Note: the PDK is modified. The flow below ran on ASAP7 with modified .lib files, in which the cells' delays, pin capacitances and power were randomly rescaled. The results are therefore not those of the original ASAP7. The other PDK files (.lef, .gds, wire RC) are unchanged.

### config.mk
export PLATFORM = asap7
export DESIGN_NAME = squash_sequencer
export DESIGN_NICKNAME = d
export VERILOG_FILES = /design/src/rtl/squash_sequencer.sv
export SDC_FILE = /design/constraint.sdc
export NUM_CORES = 1
export LEC_CHECK = 0
export ABC_CLOCK_PERIOD_IN_PS = 1500
export BC_NLDM_LIB_FILES = /design/modified/asap7sc7p5t_AO_RVT_FF_nldm_211120.lib /design/modified/asap7sc7p5t_INVBUF_RVT_FF_nldm_220122.lib /design/modified/asap7sc7p5t_OA_RVT_FF_nldm_211120.lib /design/modified/asap7sc7p5t_SIMPLE_RVT_FF_nldm_211120.lib /design/modified/asap7sc7p5t_SEQ_RVT_FF_nldm_220123.lib
export BUFFER_PORTS_ARGS = -buffer_cell BUFx2_ASAP7_75t_R
export CORE_ASPECT_RATIO = 1.1
export CORE_MARGIN = 0.75
export CORE_UTILIZATION = 40
export CORNER = BC
export CTS_CLUSTER_DIAMETER = 50
export DETAILED_ROUTE_END_ITERATION = 16
export HOLD_SLACK_MARGIN = 8.0
export PLACE_DENSITY_LB_ADDON = 0.25
export SLEW_MARGIN = 0
export SYNTH_ARGS = -nofsm -noshare
export SYNTH_HDL_FRONTEND = slang
export SYNTH_SLANG_ARGS = --single-unit
### constraint.sdc
# times in ps, capacitances in fF
create_clock -name clk -period 1500 [get_ports clk]
set_input_delay 75 -clock clk [delete_from_list [all_inputs] [get_ports clk]]
set_output_delay 75 -clock clk [all_outputs]
set_load 5 [all_outputs]
### src/rtl/squash_sequencer.sv
// Squash sequencer: picks the oldest pending squash relative to the commit head,
// holds it across front-end stalls, and drops stale younger squashes after a redirect.
module squash_sequencer #(
    parameter int p_num_arb      = 4,
    parameter int p_seq_num_bits = 5,
    parameter int p_drain_cycles = 3
) (
    input  logic                                  clk,
    input  logic                                  rst,
    input  logic [p_num_arb-1:0]                  arb_val,
    input  logic [p_num_arb*p_seq_num_bits-1:0]   arb_seq_num,
    input  logic [p_num_arb*32-1:0]               arb_target,
    input  logic                                  fe_stall,
    input  logic                                  commit_val,
    input  logic [p_seq_num_bits-1:0]             commit_seq_num,
    output logic                                  gnt_val,
    output logic [p_seq_num_bits-1:0]             gnt_seq_num,
    output logic [31:0]                           gnt_target,
    output logic                                  busy
);
    localparam int B = p_seq_num_bits;

    typedef enum logic [1:0] {S_IDLE, S_HOLD, S_DRAIN} state_t;

    state_t         r_state, w_state_nxt;
    logic [B-1:0]   r_head, r_last_seq, r_p_seq, r_gnt_seq;
    logic [31:0]    r_p_tgt, r_gnt_tgt;
    logic           r_p_val, r_gnt_val;
    logic [3:0]     r_cnt;

    logic           w_c_val, w_m_val;
    logic [B-1:0]   w_c_seq, w_m_seq;
    logic [31:0]    w_c_tgt, w_m_tgt;

    // Distance from the head; B-bit truncation performs the modulo.
    function automatic logic [B-1:0] age(input logic [B-1:0] seq, input logic [B-1:0] head);
        return seq - head;
    endfunction

    // Oldest surviving requester; strict compare keeps the lowest index on ties.
    always_comb begin
        w_c_val = 1'b0;
        w_c_seq = '0;
        w_c_tgt = '0;
        for (int i = 0; i < p_num_arb; i++) begin
            if (arb_val[i]
                && !(r_state == S_DRAIN &&
                     age(arb_seq_num[i*B +: B], r_head) >= age(r_last_seq, r_head))
                && (!w_c_val || age(arb_seq_num[i*B +: B], r_head) < age(w_c_seq, r_head))) begin
                w_c_val = 1'b1;
                w_c_seq = arb_seq_num[i*B +: B];
                w_c_tgt = arb_target[i*32 +: 32];
            end
        end
    end

    always_comb begin
        w_m_val = r_p_val | w_c_val;
        w_m_seq = w_c_seq;
        w_m_tgt = w_c_tgt;
        if (r_p_val && (!w_c_val || age(r_p_seq, r_head) <= age(w_c_seq, r_head))) begin
            w_m_seq = r_p_seq;
            w_m_tgt = r_p_tgt;
        end
    end

    always_comb begin
        w_state_nxt = r_state;
        if (w_m_val) begin
            w_state_nxt = fe_stall ? S_HOLD : S_DRAIN;
        end else if (r_state == S_DRAIN && r_cnt == 4'd1) begin
            w_state_nxt = S_IDLE;
        end
    end

    always_ff @(posedge clk) begin
        if (rst) begin
            r_state <= S_IDLE;
        end else begin
            r_state <= w_state_nxt;
        end
    end

    always_ff @(posedge clk) begin
        if (rst) begin
            r_gnt_val  <= 1'b0;
            r_gnt_seq  <= '0;
            r_gnt_tgt  <= '0;
            r_head     <= '0;
            r_p_val    <= 1'b0;
            r_cnt      <= '0;
            r_last_seq <= '0;
        end else begin
            r_gnt_val <= 1'b0;
            if (commit_val) begin
                r_head <= commit_seq_num + 1'b1;
            end
            if (w_m_val) begin
                if (!fe_stall) begin
                    r_gnt_val  <= 1'b1;
                    r_gnt_seq  <= w_m_seq;
                    r_gnt_tgt  <= w_m_tgt;
                    r_p_val    <= 1'b0;
                    r_last_seq <= w_m_seq;
                    r_cnt      <= 4'(p_drain_cycles);
                end else begin
                    r_p_val <= 1'b1;
                end
            end else if (r_state == S_DRAIN && r_cnt != 4'd0) begin
                r_cnt <= r_cnt - 1'b1;
            end
        end
    end

    // Held squash payload; only meaningful while r_p_val is set.
    always_ff @(posedge clk) begin
        if (w_m_val && fe_stall) begin
            r_p_seq <= w_m_seq;
            r_p_tgt <= w_m_tgt;
        end
    end

    assign gnt_val     = r_gnt_val;
    assign gnt_seq_num = r_gnt_seq;
    assign gnt_target  = r_gnt_tgt;
    assign busy        = (r_state != S_IDLE);

endmodule

### asap7_excerpts/config.mk
# Some lines of asap7/config.mk
# A value set with ?= is a default, which the design's own settings replace.
export DONT_USE_CELLS          = *x1p*_ASAP7* *xp*_ASAP7*
export DONT_USE_CELLS          += SDF* ICG*
export IO_PLACER_H             ?= M4
export IO_PLACER_V             ?= M5
export MIN_ROUTING_LAYER       ?= M2
export MIN_CLK_ROUTING_LAYER   ?= M4
export MAX_ROUTING_LAYER       ?= M7
### asap7_excerpts/tech.lef
# Some lines of asap7/lef/asap7_tech_1x_201209.lef
LAYER M1
  TYPE ROUTING ;
  DIRECTION VERTICAL ;
  PITCH 0.036 ;
  WIDTH 0.018 ;
END M1
LAYER M2
  TYPE ROUTING ;
  DIRECTION HORIZONTAL ;
  WIDTH 0.018 ;
  PITCH 0.045 0.036 ;
END M2
LAYER M3
  TYPE ROUTING ;
  DIRECTION VERTICAL ;
  PITCH 0.036 ;
  WIDTH 0.018 ;
END M3
LAYER M4
  TYPE ROUTING ;
  DIRECTION HORIZONTAL ;
  PITCH 0.048 ;
  WIDTH 0.024 ;
END M4
LAYER M5
  TYPE ROUTING ;
  DIRECTION VERTICAL ;
  PITCH 0.048 ;
  WIDTH 0.024 ;
END M5
LAYER M6
  TYPE ROUTING ;
  DIRECTION HORIZONTAL ;
  PITCH 0.064 ;
  WIDTH 0.032 ;
END M6
LAYER M7
  TYPE ROUTING ;
  DIRECTION VERTICAL ;
  PITCH 0.064 ;
  WIDTH 0.032 ;
  TYPE ROUTING ;
  DIRECTION VERTICAL ;
END M7
# Some lines of asap7/lef/asap7sc7p5t_28_R_1x_220121a.lef
SITE asap7sc7p5t
  CLASS CORE ;
  SIZE 0.054 BY 0.270 ;
END asap7sc7p5t
### asap7_excerpts/setRC.tcl
# Some lines of asap7/setRC.tcl
# Resistance in kohm and capacitance in fF, per um of wire. Final timing uses extracted values instead.
set_layer_rc -layer M2 -resistance 4.62311E-02 -capacitance 1.84542E-01
set_layer_rc -layer M3 -resistance 3.63251E-02 -capacitance 1.53955E-01
set_layer_rc -layer M4 -resistance 2.03083E-02 -capacitance 1.89434E-01
set_layer_rc -layer M5 -resistance 1.93005E-02 -capacitance 1.71593E-01
set_layer_rc -layer M6 -resistance 1.18619E-02 -capacitance 1.76146E-01
set_layer_rc -layer M7 -resistance 1.25311E-02 -capacitance 1.47030E-01
set_wire_rc -signal -resistance 3.23151E-02 -capacitance 1.73323E-01
set_wire_rc -clock -resistance 5.13971E-02 -capacitance 1.44549E-01
### asap7_excerpts/modified/cells.lib
/* Modified .lib (not the original ASAP7 values) */
/* Excerpt of the modified library that the flow read. Cells: for some kinds of gate, the type with
   the most total area after synthesis of run 1. It also covers part of the worst setup path after
   layout of run 1. Some of that path's arcs have their delay table, with only the index points near
   the path's slews and loads. Where several tables fit an arc's edges, the slowest sets its delay;
   tables that set no delay on this path are left out. Further tables are examples, with their first
   few index points only. All files have the units and conditions of the first. Everything else is
   left out. */
/* /design/modified/asap7sc7p5t_AO_RVT_FF_nldm_211120.lib (modified) */
library (asap7sc7p5t_AO_RVT_FF_nldm_211120) {
  delay_model : table_lookup;
  capacitive_load_unit (1,ff);
  leakage_power_unit : "1pW";
  time_unit : "1ps";
  voltage_unit : "1V";
  nom_voltage : 0.77;
  lu_table_template (delay_template_7x7_x1) {
    variable_1 : input_net_transition;
    variable_2 : total_output_net_capacitance;
  }
  power_lut_template (power_template_7x7_x1) {
    variable_1 : input_transition_time;
    variable_2 : total_output_net_capacitance;
  }
  cell (AO211x2_ASAP7_75t_R) {
    area : 0.23328;
    leakage_power () {
      value : 109.768;
    }
    pin (Y) {
      direction : output;
      function : "(A1 * A2) + (B) + (C)";
      max_capacitance : 92.16;
      internal_power () {
        related_pin : "C";
        when : "(!A1 * !A2 * !B)";
        rise_power (power_template_7x7_x1) {
          index_1 ("5, 10");
          index_2 ("1.44, 2.88, 5.76");
          values ( \
            "0.15449, 0.162078, 0.171438", \
            "0.145546, 0.152579, 0.161925" \
          );
        }
      }
    }
    pin (A1) {
      direction : input;
      capacitance : 0.949088;
    }
    pin (A2) {
      direction : input;
      capacitance : 0.89935;
    }
    pin (B) {
      direction : input;
      capacitance : 0.858595;
    }
    pin (C) {
      direction : input;
      capacitance : 0.896862;
    }
  }
  cell (AOI211x1_ASAP7_75t_R) {
    area : 0.17496;
    pin (Y) {
      direction : output;
      function : "(!A1 * !B * !C) + (!A2 * !B * !C)";
      max_capacitance : 46.08;
      timing () {
        related_pin : "A1";
        timing_sense : negative_unate;
        timing_type : combinational;
        cell_rise (delay_template_7x7_x1) {
          index_1 ("20, 40");
          index_2 ("1.44, 2.88, 5.76");
          values ( \
            "13.9826, 19.09, 29.1057", \
            "16.2535, 21.8757, 32.3201" \
          );
        }
      }
    }
    pin (A1) {
      direction : input;
      capacitance : 0.869981;
    }
    pin (A2) {
      direction : input;
      capacitance : 0.94715;
    }
    pin (B) {
      direction : input;
      capacitance : 0.926319;
    }
    pin (C) {
      direction : input;
      capacitance : 1.0067;
    }
  }
}
/* /design/modified/asap7sc7p5t_INVBUF_RVT_FF_nldm_220122.lib (modified) */
library (asap7sc7p5t_INVBUF_RVT_FF_nldm_211120) {
  lu_table_template (delay_template_7x7_x1) {
    variable_1 : input_net_transition;
    variable_2 : total_output_net_capacitance;
  }
  cell (BUFx2_ASAP7_75t_R) {
    area : 0.0729;
    leakage_power () {
      value : 56.5361;
    }
    pin (Y) {
      direction : output;
      function : "A";
      max_capacitance : 92.16;
    }
    pin (A) {
      direction : input;
      capacitance : 0.628976;
    }
  }
  cell (BUFx5_ASAP7_75t_R) {
    area : 0.11664;
    pin (Y) {
      direction : output;
      function : "A";
      max_capacitance : 184.32;
      timing () {
        related_pin : "A";
        timing_sense : positive_unate;
        timing_type : combinational;
        cell_fall (delay_template_7x7_x1) {
          index_1 ("10, 20, 40");
          index_2 ("23.04, 46.08");
          values ( \
            "24.8574, 34.294", \
            "27.733, 37.1111", \
            "32.8278, 42.2538" \
          );
        }
      }
    }
    pin (A) {
      direction : input;
      capacitance : 0.756024;
    }
  }
  cell (INVx1_ASAP7_75t_R) {
    area : 0.04374;
    leakage_power () {
      value : 21.2005;
    }
    pin (Y) {
      direction : output;
      function : "!A";
      max_capacitance : 46.08;
      timing () {
        related_pin : "A";
        timing_sense : negative_unate;
        timing_type : combinational;
        cell_fall (delay_template_7x7_x1) {
          index_1 ("20, 40");
          index_2 ("1.44, 2.88");
          values ( \
            "11.3794, 16.082", \
            "14.5787, 20.9376" \
          );
        }
      }
    }
    pin (A) {
      direction : input;
      capacitance : 0.765762;
    }
  }
}
/* /design/modified/asap7sc7p5t_OA_RVT_FF_nldm_211120.lib (modified) */
library (asap7sc7p5t_OA_RVT_FF_nldm_211120) {
  lu_table_template (delay_template_7x7_x1) {
    variable_1 : input_net_transition;
    variable_2 : total_output_net_capacitance;
  }
  cell (OA211x2_ASAP7_75t_R) {
    area : 0.11664;
    leakage_power () {
      value : 72.5142;
    }
    pin (Y) {
      direction : output;
      function : "(A1 * B * C) + (A2 * B * C)";
      max_capacitance : 92.16;
      timing () {
        related_pin : "B";
        timing_sense : positive_unate;
        timing_type : combinational;
        when : "(A1 * A2 * C)";
        cell_fall (delay_template_7x7_x1) {
          index_1 ("5, 10");
          index_2 ("1.44, 2.88");
          values ( \
            "35.2878, 39.2607", \
            "37.4732, 41.4415" \
          );
        }
      }
    }
    pin (A1) {
      direction : input;
      capacitance : 0.606106;
    }
    pin (A2) {
      direction : input;
      capacitance : 0.638869;
    }
    pin (B) {
      direction : input;
      capacitance : 0.489459;
    }
    pin (C) {
      direction : input;
      capacitance : 0.500932;
    }
  }
}
/* /design/modified/asap7sc7p5t_SIMPLE_RVT_FF_nldm_211120.lib (modified) */
library (asap7sc7p5t_SIMPLE_RVT_FF_nldm_250407) {
  lu_table_template (delay_template_7x7) {
    variable_1 : input_net_transition;
    variable_2 : total_output_net_capacitance;
  }
  power_lut_template (power_template_7x7) {
    variable_1 : input_transition_time;
    variable_2 : total_output_net_capacitance;
  }
  cell (AND2x2_ASAP7_75t_R) {
    area : 0.08748;
    cell_leakage_power : 86.82;
    leakage_power () {
      value : 86.82;
    }
    pin (Y) {
      direction : output;
      function : "(A * B)";
      max_capacitance : 92.16;
    }
    pin (A) {
      direction : input;
      capacitance : 0.582493;
    }
    pin (B) {
      direction : input;
      capacitance : 0.594321;
    }
  }
  cell (AND3x1_ASAP7_75t_R) {
    area : 0.08748;
    pin (Y) {
      direction : output;
      function : "(A * B * C)";
      max_capacitance : 46.08;
      timing () {
        related_pin : "B";
        timing_sense : positive_unate;
        timing_type : combinational;
        cell_fall (delay_template_7x7) {
          index_1 ("10, 20, 40");
          index_2 ("0.72, 1.44, 2.88");
          values ( \
            "12.9945, 14.9994, 18.652", \
            "15.7707, 17.8255, 21.5223", \
            "19.5783, 21.7089, 25.4588" \
          );
        }
      }
    }
    pin (A) {
      direction : input;
      capacitance : 0.672922;
    }
    pin (B) {
      direction : input;
      capacitance : 0.63082;
    }
    pin (C) {
      direction : input;
      capacitance : 0.66478;
    }
  }
  cell (FAx1_ASAP7_75t_R) {
    area : 0.20412;
    cell_leakage_power : 69.8064;
    leakage_power () {
      value : 69.8064;
    }
    pin (CON) {
      direction : output;
      function : "(!A * !B) + (!A * !CI) + (!B * !CI)";
      max_capacitance : 46.08;
      timing () {
        related_pin : "A";
        timing_sense : negative_unate;
        timing_type : combinational;
        when : "(B * !CI)";
        cell_rise (delay_template_7x7) {
          index_1 ("20, 40");
          index_2 ("0.72, 1.44, 2.88, 5.76");
          values ( \
            "15.3749, 18.6364, 25.1017, 37.9365", \
            "18.6094, 22.3542, 29.2155, 42.094" \
          );
        }
      }
    }
    pin (SN) {
      direction : output;
      function : "(A * B * !CI) + (A * !B * CI) + (!A * B * CI) + (!A * !B * !CI)";
      max_capacitance : 46.08;
    }
    pin (A) {
      direction : input;
      capacitance : 2.04328;
    }
    pin (B) {
      direction : input;
      capacitance : 2.24198;
    }
    pin (CI) {
      direction : input;
      capacitance : 1.65129;
    }
  }
  cell (NAND3x1_ASAP7_75t_R) {
    area : 0.16038;
    cell_leakage_power : 66.5894;
    leakage_power () {
      value : 66.5894;
    }
    pin (Y) {
      direction : output;
      function : "(!A) + (!B) + (!C)";
      max_capacitance : 46.08;
      timing () {
        related_pin : "A";
        timing_sense : negative_unate;
        timing_type : combinational;
        cell_rise (delay_template_7x7) {
          index_1 ("10, 20");
          index_2 ("0.72, 1.44");
          values ( \
            "12.046, 14.9513", \
            "15.4448, 19.1363" \
          );
        }
      }
    }
    pin (A) {
      direction : input;
      capacitance : 1.2502;
    }
    pin (B) {
      direction : input;
      capacitance : 1.21612;
    }
    pin (C) {
      direction : input;
      capacitance : 1.1734;
    }
  }
  cell (NOR2x1_ASAP7_75t_R) {
    area : 0.08748;
    cell_leakage_power : 26.6063;
    leakage_power () {
      value : 26.6063;
    }
    pin (Y) {
      direction : output;
      function : "(!A * !B)";
      max_capacitance : 46.08;
      timing () {
        related_pin : "A";
        timing_sense : negative_unate;
        timing_type : combinational;
        cell_rise (delay_template_7x7) {
          index_1 ("5, 10, 20");
          index_2 ("0.72, 1.44");
          values ( \
            "7.61952, 9.74092", \
            "8.98815, 11.1773", \
            "10.7514, 13.3614" \
          );
        }
      }
    }
    pin (A) {
      direction : input;
      capacitance : 1.19838;
    }
    pin (B) {
      direction : input;
      capacitance : 1.21461;
    }
  }
  cell (OR3x1_ASAP7_75t_R) {
    area : 0.08748;
    cell_leakage_power : 42.956;
    leakage_power () {
      value : 42.956;
    }
    pin (Y) {
      direction : output;
      function : "(A) + (B) + (C)";
      max_capacitance : 46.08;
      internal_power () {
        related_pin : "C";
        rise_power (power_template_7x7) {
          index_1 ("5, 10, 20");
          index_2 ("0.72, 1.44, 2.88");
          values ( \
            "0.369891, 0.381995, 0.39193", \
            "0.360682, 0.370308, 0.381708", \
            "0.352045, 0.360652, 0.37126" \
          );
        }
      }
    }
    pin (A) {
      direction : input;
      capacitance : 0.627547;
    }
    pin (B) {
      direction : input;
      capacitance : 0.58866;
    }
    pin (C) {
      direction : input;
      capacitance : 0.620417;
    }
  }
  cell (OR5x1_ASAP7_75t_R) {
    area : 0.11664;
    pin (Y) {
      direction : output;
      function : "(A) + (B) + (C) + (D) + (E)";
      max_capacitance : 46.08;
      timing () {
        related_pin : "C";
        timing_sense : positive_unate;
        timing_type : combinational;
        cell_fall (delay_template_7x7) {
          index_1 ("5, 10, 20");
          index_2 ("0.72, 1.44, 2.88, 5.76");
          values ( \
            "37.4651, 41.472, 47.9673, 58.6694", \
            "38.6562, 42.6607, 49.1518, 59.8559", \
            "40.9174, 44.9185, 51.4066, 62.1123" \
          );
        }
      }
    }
    pin (A) {
      direction : input;
      capacitance : 0.544646;
    }
    pin (B) {
      direction : input;
      capacitance : 0.501579;
    }
    pin (C) {
      direction : input;
      capacitance : 0.499655;
    }
    pin (D) {
      direction : input;
      capacitance : 0.500045;
    }
    pin (E) {
      direction : input;
      capacitance : 0.539183;
    }
  }
  cell (XNOR2x2_ASAP7_75t_R) {
    area : 0.16038;
    cell_leakage_power : 103.425;
    leakage_power () {
      value : 103.425;
    }
    pin (Y) {
      direction : output;
      function : "(A * B) + (!A * !B)";
      max_capacitance : 92.16;
      timing () {
        related_pin : "B";
        timing_sense : negative_unate;
        timing_type : combinational;
        when : "!A";
        cell_fall (delay_template_7x7) {
          index_1 ("20, 40, 80");
          index_2 ("1.44, 2.88, 5.76");
          values ( \
            "39.5687, 43.2737, 49.3655", \
            "43.348, 47.019, 53.0584", \
            "48.6384, 52.2817, 58.3464" \
          );
        }
      }
    }
    pin (A) {
      direction : input;
      capacitance : 0.941549;
    }
    pin (B) {
      direction : input;
      capacitance : 0.882476;
    }
  }
}
/* /design/modified/asap7sc7p5t_SEQ_RVT_FF_nldm_220123.lib (modified) */
library (asap7sc7p5t_SEQ_RVT_FF_nldm_220123) {
  lu_table_template (delay_template_7x7) {
    variable_1 : input_net_transition;
    variable_2 : total_output_net_capacitance;
  }
  power_lut_template (passive_power_template_7x1) {
    variable_1 : input_transition_time;
  }
  cell (DFFHQNx1_ASAP7_75t_R) {
    area : 0.2916;
    leakage_power () {
      value : 120.558;
    }
    pin (QN) {
      direction : output;
      function : "IQN";
      max_capacitance : 46.08;
      timing () {
        related_pin : "CLK";
        timing_sense : non_unate;
        timing_type : rising_edge;
        cell_fall (delay_template_7x7) {
          index_1 ("10, 20");
          index_2 ("1.44, 2.88, 5.76");
          values ( \
            "48.1391, 55.5926, 67.0207", \
            "51.6427, 59.0883, 70.5202" \
          );
        }
      }
    }
    pin (CLK) {
      direction : input;
      capacitance : 0.615972;
      internal_power () {
        when : "(!D * !QN)";
        fall_power (passive_power_template_7x1) {
          index_1 ("5, 10, 20");
          values ( \
            "0.562052, 0.557515, 0.553478" \
          );
        }
      }
    }
    pin (D) {
      direction : input;
      capacitance : 0.733193;
    }
    ff (IQN,IQNN) {
      clocked_on : "CLK";
      next_state : "!D";
    }
  }
}
Results with the modified .lib:
Use of the excerpt's cells after synthesis of run 1:

Instances and area
* DFFHQNx1: number 87, area of all instances 25.369 um2
* OR3x1: number 130, area of all instances 11.372 um2
* AO211x2: number 43, area of all instances 10.031 um2
* OA211x2: number 59, area of all instances 6.882 um2
* NAND3x1: number 40, area of all instances 6.415 um2
* BUFx2: number 86, area of all instances 6.269 um2
* AND2x2: number 68, area of all instances 5.949 um2
* AND3x1: number 61, area of all instances 5.336 um2
* FAx1: number 22, area of all instances 4.491 um2
* XNOR2x2: number 27, area of all instances 4.330 um2
* INVx1: number 93, area of all instances 4.068 um2
* AOI211x1: number 10, area of all instances 1.750 um2
* NOR2x1: number 11, area of all instances 0.962 um2
* OR5x1: number 8, area of all instances 0.933 um2
* types not in the excerpt (27): number 407, area of all instances 45.912 um2
* all cells: number 1152, area of all instances 140.070 um2

Slew, load and delay along the final worst setup path of run 1:

Loads are pin plus wire capacitance. Wire resistance can move a delay away from a plain table lookup.

* path kind: register -> register
* clock arrival at the launching flip-flop: 43.4 ps

Arc by arc
* DFFHQNx1: arc CLK -> QN, transitions rise -> fall, wire delay to the input 0.0 ps, slew at the input 19.6 ps, fanout 3, output load 2.75 fF, cell delay 58.2 ps
* OR2x2: arc A -> Y, transitions fall -> fall, wire delay to the input 0.2 ps, slew at the input 31.4 ps, fanout 3, output load 4.06 fF, cell delay 32.9 ps
* FAx1: arc CI -> CON, transitions fall -> rise, wire delay to the input 0.3 ps, slew at the input 19.3 ps, fanout 3, output load 2.41 fF, cell delay 23.0 ps
* INVx1: arc A -> Y, transitions rise -> fall, wire delay to the input 0.2 ps, slew at the input 39.9 ps, fanout 2, output load 2.62 fF, cell delay 19.6 ps
* FAx1: arc CI -> CON, transitions fall -> rise, wire delay to the input 0.2 ps, slew at the input 25.0 ps, fanout 1, output load 0.92 fF, cell delay 17.5 ps
* XNOR2x2: arc B -> Y, transitions rise -> fall, wire delay to the input 0.1 ps, slew at the input 27.1 ps, fanout 1, output load 0.85 fF, cell delay 39.4 ps
* XNOR2x2: arc B -> Y, transitions fall -> rise, wire delay to the input 0.1 ps, slew at the input 10.1 ps, fanout 2, output load 1.26 fF, cell delay 30.7 ps
* OR2x2: arc B -> Y, transitions rise -> rise, wire delay to the input 0.1 ps, slew at the input 13.5 ps, fanout 1, output load 0.68 fF, cell delay 18.6 ps
* OA31x2: arc B1 -> Y, transitions rise -> rise, wire delay to the input 0.0 ps, slew at the input 7.5 ps, fanout 3, output load 3.17 fF, cell delay 34.3 ps
* AOI211x1: arc A1 -> Y, transitions rise -> fall, wire delay to the input 0.2 ps, slew at the input 20.6 ps, fanout 4, output load 3.74 fF, cell delay 24.3 ps
* OR4x1: arc C -> Y, transitions fall -> fall, wire delay to the input 0.4 ps, slew at the input 41.0 ps, fanout 3, output load 2.36 fF, cell delay 46.3 ps
* AOI211x1: arc A1 -> Y, transitions fall -> rise, wire delay to the input 0.1 ps, slew at the input 24.1 ps, fanout 5, output load 4.32 fF, cell delay 24.5 ps
* (+33 left out)
* FAx1: arc CI -> CON, transitions rise -> fall, wire delay to the input 0.2 ps, slew at the input 25.2 ps, fanout 2, output load 3.12 fF, cell delay 23.2 ps
* FAx1: arc A -> CON, transitions fall -> rise, wire delay to the input 0.3 ps, slew at the input 34.2 ps, fanout 2, output load 2.08 fF, cell delay 24.2 ps
* XNOR2x2: arc B -> Y, transitions rise -> fall, wire delay to the input 0.1 ps, slew at the input 35.1 ps, fanout 4, output load 2.93 fF, cell delay 46.2 ps
* AND3x1: arc B -> Y, transitions fall -> fall, wire delay to the input 0.1 ps, slew at the input 19.3 ps, fanout 1, output load 0.85 fF, cell delay 15.9 ps
* OA21x2: arc B -> Y, transitions fall -> fall, wire delay to the input 0.1 ps, slew at the input 8.1 ps, fanout 1, output load 0.57 fF, cell delay 16.9 ps
* OR5x1: arc C -> Y, transitions fall -> fall, wire delay to the input 0.0 ps, slew at the input 9.6 ps, fanout 2, output load 1.62 fF, cell delay 43.4 ps
* OA21x2: arc B -> Y, transitions fall -> fall, wire delay to the input 0.1 ps, slew at the input 20.9 ps, fanout 1, output load 0.70 fF, cell delay 22.5 ps
* OA211x2: arc B -> Y, transitions fall -> fall, wire delay to the input 0.1 ps, slew at the input 9.1 ps, fanout 2, output load 2.46 fF, cell delay 39.8 ps
* OA31x2: arc A3 -> Y, transitions fall -> fall, wire delay to the input 0.3 ps, slew at the input 19.2 ps, fanout 2, output load 1.41 fF, cell delay 28.0 ps
* BUFx5: arc A -> Y, transitions fall -> fall, wire delay to the input 0.0 ps, slew at the input 14.2 ps, fanout 37, output load 30.26 fF, cell delay 26.3 ps
* AO21x1: arc A2 -> Y, transitions fall -> fall, wire delay to the input 6.0 ps, slew at the input 37.5 ps, fanout 1, output load 1.42 fF, cell delay 21.0 ps
* NAND3x1: arc A -> Y, transitions fall -> rise, wire delay to the input 0.1 ps, slew at the input 10.3 ps, fanout 1, output load 0.86 fF, cell delay 12.7 ps

* arrival: 1492.1 ps
* data required time: 1527.9 ps
* path slack: 35.7 ps

Results with the modified .lib:
==> results of run 1 <==
-- worst max path at each step --
| stage | from | endpoint | slack, ps | depth (start not counted) |
|---|---|---|---|---|
| floorplan | r_head[1] | r_p_tgt[10] | -42 | 57 |
| global route | r_head[0] | gnt_target[14] | 1 | 56 |
| global placement | arb_seq_num[0] | gnt_seq_num[2] | -30 | 56 |
| finish | r_head[0] | gnt_target[21] | 36 | 56 |
| detailed placement | arb_seq_num[0] | gnt_seq_num[2] | -53 | 55 |
| CTS | r_head[0] | gnt_target[27] | 4 | 57 |
-- through the flow --
| stage | power [W] | instance area (um2) | util [%] |
|---|---|---|---|
| detailed placement | 0.000853 | 155 | 44.9 |
| CTS | 0.000911 | 158 | 45.5 |
| finish | 0.000918 | 159 | 46.0 |
| global placement | 0.000849 | 155 | 44.8 |
| floorplan | 0.000776 | 142 | - |
| global route | 0.000954 | 159 | 46.0 |
-- per-layer routing --
| layer | vias to the layer above | wire [um] |
|---|---|---|
| M7 | - | 0 |
| M6 | 0 | 0 |
| M5 | 0 | 112 |
| M4 | 134 | 317 |
| M3 | 638 | 1840 |
| M2 | 6348 | 1410 |
| M1 | 4488 | - |
-- critical path: cells and delay by family (launching register included) --
| family | cells | cell delay [ps] |
|---|---|---|
| buffers and inverters | 8 | 142 |
| DFF | 1 | 58 |
| AOI/OAI and AO/OA | 17 | 402 |
| xor gates and xnor gates | 3 | 116 |
| adders and majority gates | 9 | 211 |
| and+or+nand+nor | 19 | 502 |
-- power groups by stage --
stage / clock network [W] / registers (W) / logic (W)
6_report: 0.0000504 / 0.000154 / 0.000713
2_1_floorplan: 0 / 0.000154 / 0.000622
4_1_cts: 0.0000511 / 0.000155 / 0.000705
3_5_place_dp: 0 / 0.000158 / 0.000696
3_3_place_gp: 0 / 0.000157 / 0.000692
5_1_grt: 0.0000537 / 0.000157 / 0.000743
-- registers in the layout (all words and copies together) (netlist names) --
| signal | count |
|---|---|
| gnt_target | 32 |
| r_state | 2 |
| r_p_val | 1 |
| r_cnt | 4 |
| r_p_tgt | 32 |
| gnt_val | 1 |
| r_p_seq | 5 |
| gnt_seq_num | 5 |
| r_head | 5 |
-- cells by family after synthesis --
| family | count (synthesis) | synth area share (%) |
|---|---|---|
| AOI/OAI and AO/OA | 374 | 35.4 |
| xor gates and xnor gates | 35 | 4.02 |
| adders and majority gates | 38 | 4.70 |
| buffers and inverters | 190 | 8.23 |
| DFF | 87 | 18.1 |
| and+or+nand+nor | 428 | 29.5 |
-- cell usage in the layout, fill, tap and decap left out, drive strengths merged, types with 28 or more instances in the layout --
cell	count
AO21	98
DFFHQN	87
AND3	63
XNOR2	28
OR3	130
OR2	45
INV	99
OA211	59
AOI22	42
BUF	268
AND2	68
AO211	43
NAND2	36
NAND3	40
AOI21	44
-- repair_timing --
action                     4_1_cts  5_1_grt
resized for setup                2        8
setup buffers                    8       16
setup endpoints to repair       74       74
pin swaps                        3       17
hold endpoints to repair         0        0
-- cell type report --
class	count	area, um2	share of cell area, %
inverter	94	4.24	2.66
sequential	87	25.4	15.9
clock buffer	11	1.11	0.695
clock inverter	5	0.423	0.265
timing repair buffer	257	19.8	12.4
tap	144	4.20	2.64
multi-input combinational	875	104	65.4
==> flow_summary.ini, run 1 <==
[grt]
gr-usage-m4_pct = 2.21
top_usage_layer = M2
grt_max_degree = 78
globalRoutem3Util_pct = 22.2
grt_pass1_vias = 10776
grtUsagem2_pct = 24.4
grt_first_pass_wirelength_um = 5610
overflow = 0
grt_use_total_pct = 10.6

[logic_synthesis]
avgSynthCellArea_um2 = 0.122
netlist_instances = 1152
synth_top_cells_by_area = DFFHQNx1 18%, OR3x1 8.1%, AO211x2 7.2%, AO21x1 6.1%, OA211x2 4.9%
yosysTopAreaCellShare_pct = 18.1
yosys.cell_types.count = 41
post-synth-top-count-cell = OR3x1
synth-async-reset-ratio_pct = 0
ys_seq_area_share_pct = 18.1
yosysWarnings = 1
ys.flop_type = DFFHQNx1
syn_nets = 1335
synth_top_area_cell = DFFHQNx1
synth.top_cells.by_count = 130 x OR3x1, 98 x AO21x1, 93 x INVx1, 87 x DFFHQNx1, 86 x BUFx2
ys_ff_latch = 87
netlist_area_um2 = 140

[power]
pwr-share-comb_pct = 77.7
cellPowerDensity_nw_per_um2 = 5760
leakage_nw = 72.8
intPower_w = 0.000425
p_clk_share_pct = 5.5
ir_drop_v = 0.00238
power.share.sequential_pct = 16.8
p_switching_w = 0.000493
swShare_pct = 53.7

[flow_run]
drv_cap = 0

[setup_path]
critPathRequiredTime_ps = 1528
worstSetupEndpointType = flop
r2r_cells = 56
critPathArrivalTime_ps = 1492
timing.rr.start = r_head[0]
slowest_stage = DFFHQNx1
critPathLaunchType = flop
reg2reg_slack_ps = 36
r2r-end = gnt_target[21]
cpPeakStageDelay_ps = 58
cp_max_fo = 37
crit_type = flop to flop
cpMostUsedCell = FAx1

[outcome]
run_status = finished, final reports clean

[layout]
insertedDiodeCount = 0
final_cells = 1473
drive_gt1_share_pct = 44.7
area_delta_synth_final_pct = 13.8
fillers = 1799
nNetsFinal = 1507

[clock_network]
clockBufferDepth = 2
cts_htree_levels = 3
hold_buffers = 0
clk_pin_slew_ps = 20
cts_sinks = 87
cts-root-buf = BUFx4
cts_tree = built
cts_made_buffers = 9
clk_latency_ps = 44

[worst_hold_path]
hp-class = input port to flop
min_from = fe_stall
hold_end = r_p_val
hold_depth = 2

[place]
post-dp-hpwl_um = 2770
place.port_buffers = 199
dp_slack_ps = -52.8
gp_congestion = 0.582
dp_cells = 1433

[floorplanning]
core_area_um2 = 346
die_height_um = 21.1
io_pins = 200
rows = 72
die_area_um2 = 409
start_util_pct = 40.4
die_w_um = 19.3

[sta]
finClkSkew_ps = 4.15
rsz0062_at_grt = no
tightest_slew_ps = 175
hold_violations = 0
setup_viol = 0
min_period_ps = 1464
fin_ws_ps = 35.7
finalSetupTns_ps = 0
fmax_ghz = 0.683
fin_crit_sh_pct = 97.6
holdWs_ps = 39.8
slew_violations = 0
slew_headroom_pct = 45.3

[routing]
drt-total-wl_um = 3680
drc = 0
vias_per_cell = 7.88
drt-pass1-iter-count = 4
via_count = 11608
drt_iter0_drc = 253
antenna_left = 0
wl_per_cell_um = 2.50
(Power assumes the default switching activity.)
==> run 2: changes to the inputs <==
--- a/config.mk
+++ b/config.mk
@@ -8,9 +8,9 @@
 export ABC_CLOCK_PERIOD_IN_PS = 1500
 export BC_NLDM_LIB_FILES = /design/modified/asap7sc7p5t_AO_RVT_FF_nldm_211120.lib /design/modified/asap7sc7p5t_INVBUF_RVT_FF_nldm_220122.lib /design/modified/asap7sc7p5t_OA_RVT_FF_nldm_211120.lib /design/modified/asap7sc7p5t_SIMPLE_RVT_FF_nldm_211120.lib /design/modified/asap7sc7p5t_SEQ_RVT_FF_nldm_220123.lib
 export BUFFER_PORTS_ARGS = -buffer_cell BUFx2_ASAP7_75t_R
-export CORE_ASPECT_RATIO = 1.1
+export CORE_ASPECT_RATIO = 0.7
 export CORE_MARGIN = 0.75
-export CORE_UTILIZATION = 40
+export CORE_UTILIZATION = 49
 export CORNER = BC
 export CTS_CLUSTER_DIAMETER = 50
 export DETAILED_ROUTE_END_ITERATION = 16
Results with the modified .lib:
==> run 2 against run 1 <==
Hold slack better by 2.2 ps. Clock-buffer cell count down 2. Highest routed layer unchanged. Combinational power increased by 1%. Flip-flop and latch count unchanged. Sequential power hardly changed. Sequential share of layout area about the same. Global-route usage grew 1.7 points. Fmax shrank 0.42%.
==> flow_summary.ini, run 2 (synthesis results as in run 1) <==
[place]
gp_congestion = 0.591
place.port_buffers = 199
dp_cells = 1398
post-dp-hpwl_um = 2670
dp_slack_ps = -64.4
place_area_um2 = 155

[setup_path]
r2r-end = gnt_seq_num[0]
cp_max_fo = 37
cpMostUsedCell = FAx1
critPathArrivalTime_ps = 1500
worstSetupEndpointType = flop
r2r_cells = 57
crit_type = flop to flop
critPathLaunchType = flop
reg2reg_slack_ps = 30
cpPeakStageDelay_ps = 56
timing.rr.start = r_head[0]
slowest_stage = DFFHQNx1
critPathRequiredTime_ps = 1529

[clock_network]
cts_made_buffers = 9
clk_latency_ps = 44
cts_sinks = 87
cts-root-buf = BUFx4
cts_htree_levels = 3
clockBufferDepth = 2
clk_pin_slew_ps = 20
cts_tree = built

[layout]
design_area_um2 = 159
fillers = 1525
layout_commonest_cell = BUFx2
insertedDiodeCount = 0
final_cells = 1437
mostFrequentLayoutCells = 199 x BUFx2, 129 x OR3x1, 96 x AO21x1
drive_gt1_share_pct = 44.9
nNetsFinal = 1511
area_delta_synth_final_pct = 13.6
final_core_util_pct = 56.1

[floorplanning]
die_w_um = 21.7
die_area_um2 = 340
rows = 52
die_height_um = 15.6
io_pins = 200
core_area_um2 = 284
start_util_pct = 49.4

[power]
p_switching_w = 0.000502
intPower_w = 0.000429
ir_drop_v = 0.00330
cellPowerDensity_nw_per_um2 = 5850
pwr-share-comb_pct = 77.6
leakage_nw = 73.3
p_clk_share_pct = 5.8
swShare_pct = 53.9
power.share.sequential_pct = 16.6

[worst_hold_path]
hp-class = input port to flop
hold_end = r_p_val
hold_depth = 2
min_from = fe_stall

[flow_run]
drv_cap = 0

[sta]
min_period_ps = 1470
tightest_slew_ps = 191
fin_ws_ps = 29.5
hold_violations = 0
slew_violations = 0
fin_crit_sh_pct = 98.0
slew_headroom_pct = 40.3
setup_viol = 0
finClkSkew_ps = 3.30
fmax_ghz = 0.680
holdWs_ps = 41.9

[routing]
via_count = 12133
drt-pass1-iter-count = 4
drt_iter0_drc = 378
wl_per_cell_um = 2.50
vias_per_cell = 8.44
drc = 0
antenna_left = 0
drt-total-wl_um = 3590

[grt]
grt_use_total_pct = 12.4
grt_first_pass_wirelength_um = 5530
overflow = 0
grt_max_degree = 66
grt_pass1_vias = 10856

[outcome]
run_status = finished, final reports clean
==> run 2: cell count changes in the layout (fill, tap and decap cells not counted), sizes merged <==
cell and delta:
CKINVDC +1, INV +1, AND5 +1, BUF +1
==> run 2: stage by stage <==
stage / setup TNS [ps] / power, W
after CTS: 0 / 0.000911
final: 0 / 0.000931
after detailed placement: -3937 / 0.000854
after global placement: -1566 / 0.000850
after floorplan: -2745 / 0.000776
after global routing: -188 / 0.000964
==> run 2: cell type report <==
type | count | area, um2 | share of cell area, %
multi-input cells | 876 | 104 | 65.6
inverters | 94 | 4.24 | 2.67
clock buffers | 9 | 0.919 | 0.577
clock inverters | 7 | 0.919 | 0.577
well taps | 104 | 3.03 | 1.91
flip-flops and latches | 87 | 25.4 | 16.0
repair buffers | 260 | 20.3 | 12.8
==> run 2: worst max-delay path by stage <==
stage,end,cells after the start,startpoint,slack [ps]
6_report,gnt_seq_num[0],57,r_head[0],30
5_1_grt,r_p_tgt[16],57,r_head[0],-6
4_1_cts,gnt_target[20],56,r_head[0],4
3_5_place_dp,r_p_tgt[4],55,arb_seq_num[0],-64
3_3_place_gp,r_p_tgt[4],55,arb_seq_num[0],-33
2_1_floorplan,r_p_tgt[10],57,r_head[1],-42
==> run 2: timing repair <==
item	4_1_cts	5_1_grt
setup buffers	4	18
setup endpoints to repair	74	74
gates cloned	0	1
resized for setup	3	6
pin swaps	4	18
hold buffers	0	0
==> run 2: layer usage <==
layer	global-route usage [%]	part of all wire [%]	wire (um)
M6	0	0	0
M4	4.13	15	524
M3	22.5	43	1550
M2	31.6	39	1410
M5	2.00	2.8	102
M7	0	0	0
==> run 2: power by group through the flow <==
stage / combinational, W / clock [W] / sequential, W
after floorplan: 0.000622 / 0 / 0.000154
after global placement: 0.000693 / 0 / 0.000157
after detailed placement: 0.000697 / 0 / 0.000157
after CTS: 0.000703 / 0.0000542 / 0.000154
after global routing: 0.000751 / 0.0000566 / 0.000156
final: 0.000723 / 0.0000542 / 0.000154
==> run 2: critical path: cells and delay by family (launching register included) <==
| kind | cells | cell delay, ps |
|---|---|---|
| compound gates | 19 | 485 |
| simple gates | 16 | 417 |
| flops | 1 | 56 |
| buf+inv | 10 | 161 |
| fa+ha+maj | 9 | 197 |
| xor+xnor | 3 | 119 |
==> run 3: changes to the inputs <==
--- a/config.mk
+++ b/config.mk
@@ -5,7 +5,7 @@
 export SDC_FILE = /design/constraint.sdc
 export NUM_CORES = 1
 export LEC_CHECK = 0
-export ABC_CLOCK_PERIOD_IN_PS = 1500
+export ABC_CLOCK_PERIOD_IN_PS = 1200
 export BC_NLDM_LIB_FILES = /design/modified/asap7sc7p5t_AO_RVT_FF_nldm_211120.lib /design/modified/asap7sc7p5t_INVBUF_RVT_FF_nldm_220122.lib /design/modified/asap7sc7p5t_OA_RVT_FF_nldm_211120.lib /design/modified/asap7sc7p5t_SIMPLE_RVT_FF_nldm_211120.lib /design/modified/asap7sc7p5t_SEQ_RVT_FF_nldm_220123.lib
 export BUFFER_PORTS_ARGS = -buffer_cell BUFx2_ASAP7_75t_R
 export CORE_ASPECT_RATIO = 0.7
@@ -14,6 +14,7 @@
 export CORNER = BC
 export CTS_CLUSTER_DIAMETER = 50
 export DETAILED_ROUTE_END_ITERATION = 16
+export GPL_ROUTABILITY_DRIVEN = 0
 export HOLD_SLACK_MARGIN = 8.0
 export PLACE_DENSITY_LB_ADDON = 0.25
 export SLEW_MARGIN = 0
==> constraint.sdc (replaced) <==
# times in ps, capacitances in fF
create_clock -name clk -period 1200 [get_ports clk]
set_input_delay 60 -clock clk [delete_from_list [all_inputs] [get_ports clk]]
set_output_delay 60 -clock clk [all_outputs]
set_load 5 [all_outputs]
Results with the modified .lib:
==> run 3 against run 2 <==
The run now ends with negative setup slack unresolved. Fmax increased by 6.1%. Worst setup slack got worse by 220 ps. Sequential share of layout area decreased by 1.1 points. Cell area increased by 7.7%. Core utilization increased by 4.3 points. Critical path type unchanged. Critical endpoint is now r_p_tgt[14]. Largest cell class unchanged.
==> flow_summary.ini, run 3 (synthesis results as in run 1) <==
[layout]
final_cells = 1575
layout_commonest_cell = BUFx2
insertedDiodeCount = 0
area_delta_synth_final_pct = 22.4
drive_gt1_share_pct = 50.1
design_area_um2 = 171
nNetsFinal = 1650
final_core_util_pct = 60.5
mostFrequentLayoutCells = 199 x BUFx2, 186 x BUFx3, 130 x OR3x1
fillers = 1512

[place]
place.port_buffers = 199
dp_cells = 1535
post-dp-hpwl_um = 2860
place_area_um2 = 167

[clock_network]
cts_tree = built
cts-root-buf = BUFx4
clockBufferDepth = 2
clk_pin_slew_ps = 19
cts_made_buffers = 9
clk_latency_ps = 43
cts_sinks = 87
hold_buffers = 0
cts_htree_levels = 3

[sta]
min_period_ps = 1386
slew_headroom_pct = 39.8
fin_ws_ps = -186
slew_violations = 0
holdWs_ps = 28.2
rsz0062_at_grt = yes
finClkSkew_ps = 3.75
tightest_slew_ps = 193
fin_crit_sh_pct = 115
setup_viol = 74
fmax_ghz = 0.722
hold_violations = 0

[setup_path]
reg2reg_slack_ps = -186
worstSetupEndpointType = flop
r2r_cells = 60
cpPeakStageDelay_ps = 57
cp-endpoint = r_p_tgt[14]
crit_cells = 60
cpLargestDelayFamily = compound AO/OA/AOI/OAI gates
cp_max_fo = 5
cp_num_buf_inv = 14
slowest_stage = DFFHQNx1
crit_type = flop to flop
critPathLaunchType = flop
critPathArrivalTime_ps = 1415
cpMostUsedCell = FAx1
crit_start = r_head[0]
r2r-end = r_p_tgt[14]
critPathRequiredTime_ps = 1229
timing.rr.start = r_head[0]

[routing]
drt-pass1-iter-count = 4
drt-total-wl_um = 3710
vias_per_cell = 7.92
antenna_left = 0
via_count = 12476
drt_iter0_drc = 427
drc = 0
wl_per_cell_um = 2.36

[grt]
grt_first_pass_wirelength_um = 5760
grt_pass1_vias = 11476
grt_max_degree = 64
overflow = 0
grt_use_total_pct = 12.9

[floorplanning]
io_pins = 200
die_area_um2 = 340
die_w_um = 21.7
rows = 52
core_area_um2 = 284
die_height_um = 15.6
start_util_pct = 49.4

[worst_hold_path]
min_from = fe_stall
hp-class = input port to flop

[outcome]
run_status = finished with violations
violations = negative setup slack

[power]
leakage_nw = 80.9
cellPowerDensity_nw_per_um2 = 7310
ir_drop_v = 0.00397

[flow_run]
drv_cap = 0
run 3: changes by cell type in the layout (fill, tap and decap cells not counted), moves of 2 or more:
cell	change
BUFx3	+132
BUFx6f	+7
INVx5	-2
INVx3	+2
run 3: layer usage:
layer	wire length [um]	vias up	track usage [%]
M1	-	4771	-
M7	0	-	0
M2	1470	6611	33.1
M5	97	0	2.06
M3	1630	955	24.0
M6	0	0	0
M4	509	139	3.75
run 3: how the worst min path moves through the flow:
stage	slack, ps	to	depth (start not counted)
6_report	28	r_p_val	2
5_1_grt	27	r_p_val	2
4_1_cts	27	r_p_val	2
3_5_place_dp	42	r_p_tgt[3]	1
3_3_place_gp	42	r_p_tgt[0]	1
2_1_floorplan	41	r_p_tgt[10]	1
run 3: power by group:
group / switching (W) / internal, W / leakage (nW)
sequential: 0.0000368 / 0.000155 / 10.9
combinational: 0.000566 / 0.000434 / 69.3
clock: 0.0000456 / 0.0000150 / 0.668
run 3: what timing repair did:
item	in CTS	in global routing
setup buffers	18	5
setup endpoints to repair	74	74
resized for setup	10	3
gates cloned	2	1
pin swaps	40	7
run 3: area by class of cell:
class                           count  area [um2]  area share, %
Clock buffer                        9       0.919          0.536
Clock inverter                      6       0.481          0.281
Inverter                           94        4.26           2.48
Multi-Input combinational cell    875         104           60.7
Sequential cell                    87        25.4           14.8
Tap cell                          104        3.03           1.77
Timing Repair Buffer              400        33.3           19.4
run 3: stage by stage:
stage	setup slack, ps	TNS, ps	power, W
6_report	-186	-13407	0.00125
3_3_place_gp	-181	-12961	0.00116
5_1_grt	-233	-16934	0.00130
2_1_floorplan	-342	-24945	0.000970
4_1_cts	-177	-12733	0.00125
3_5_place_dp	-207	-14905	0.00117
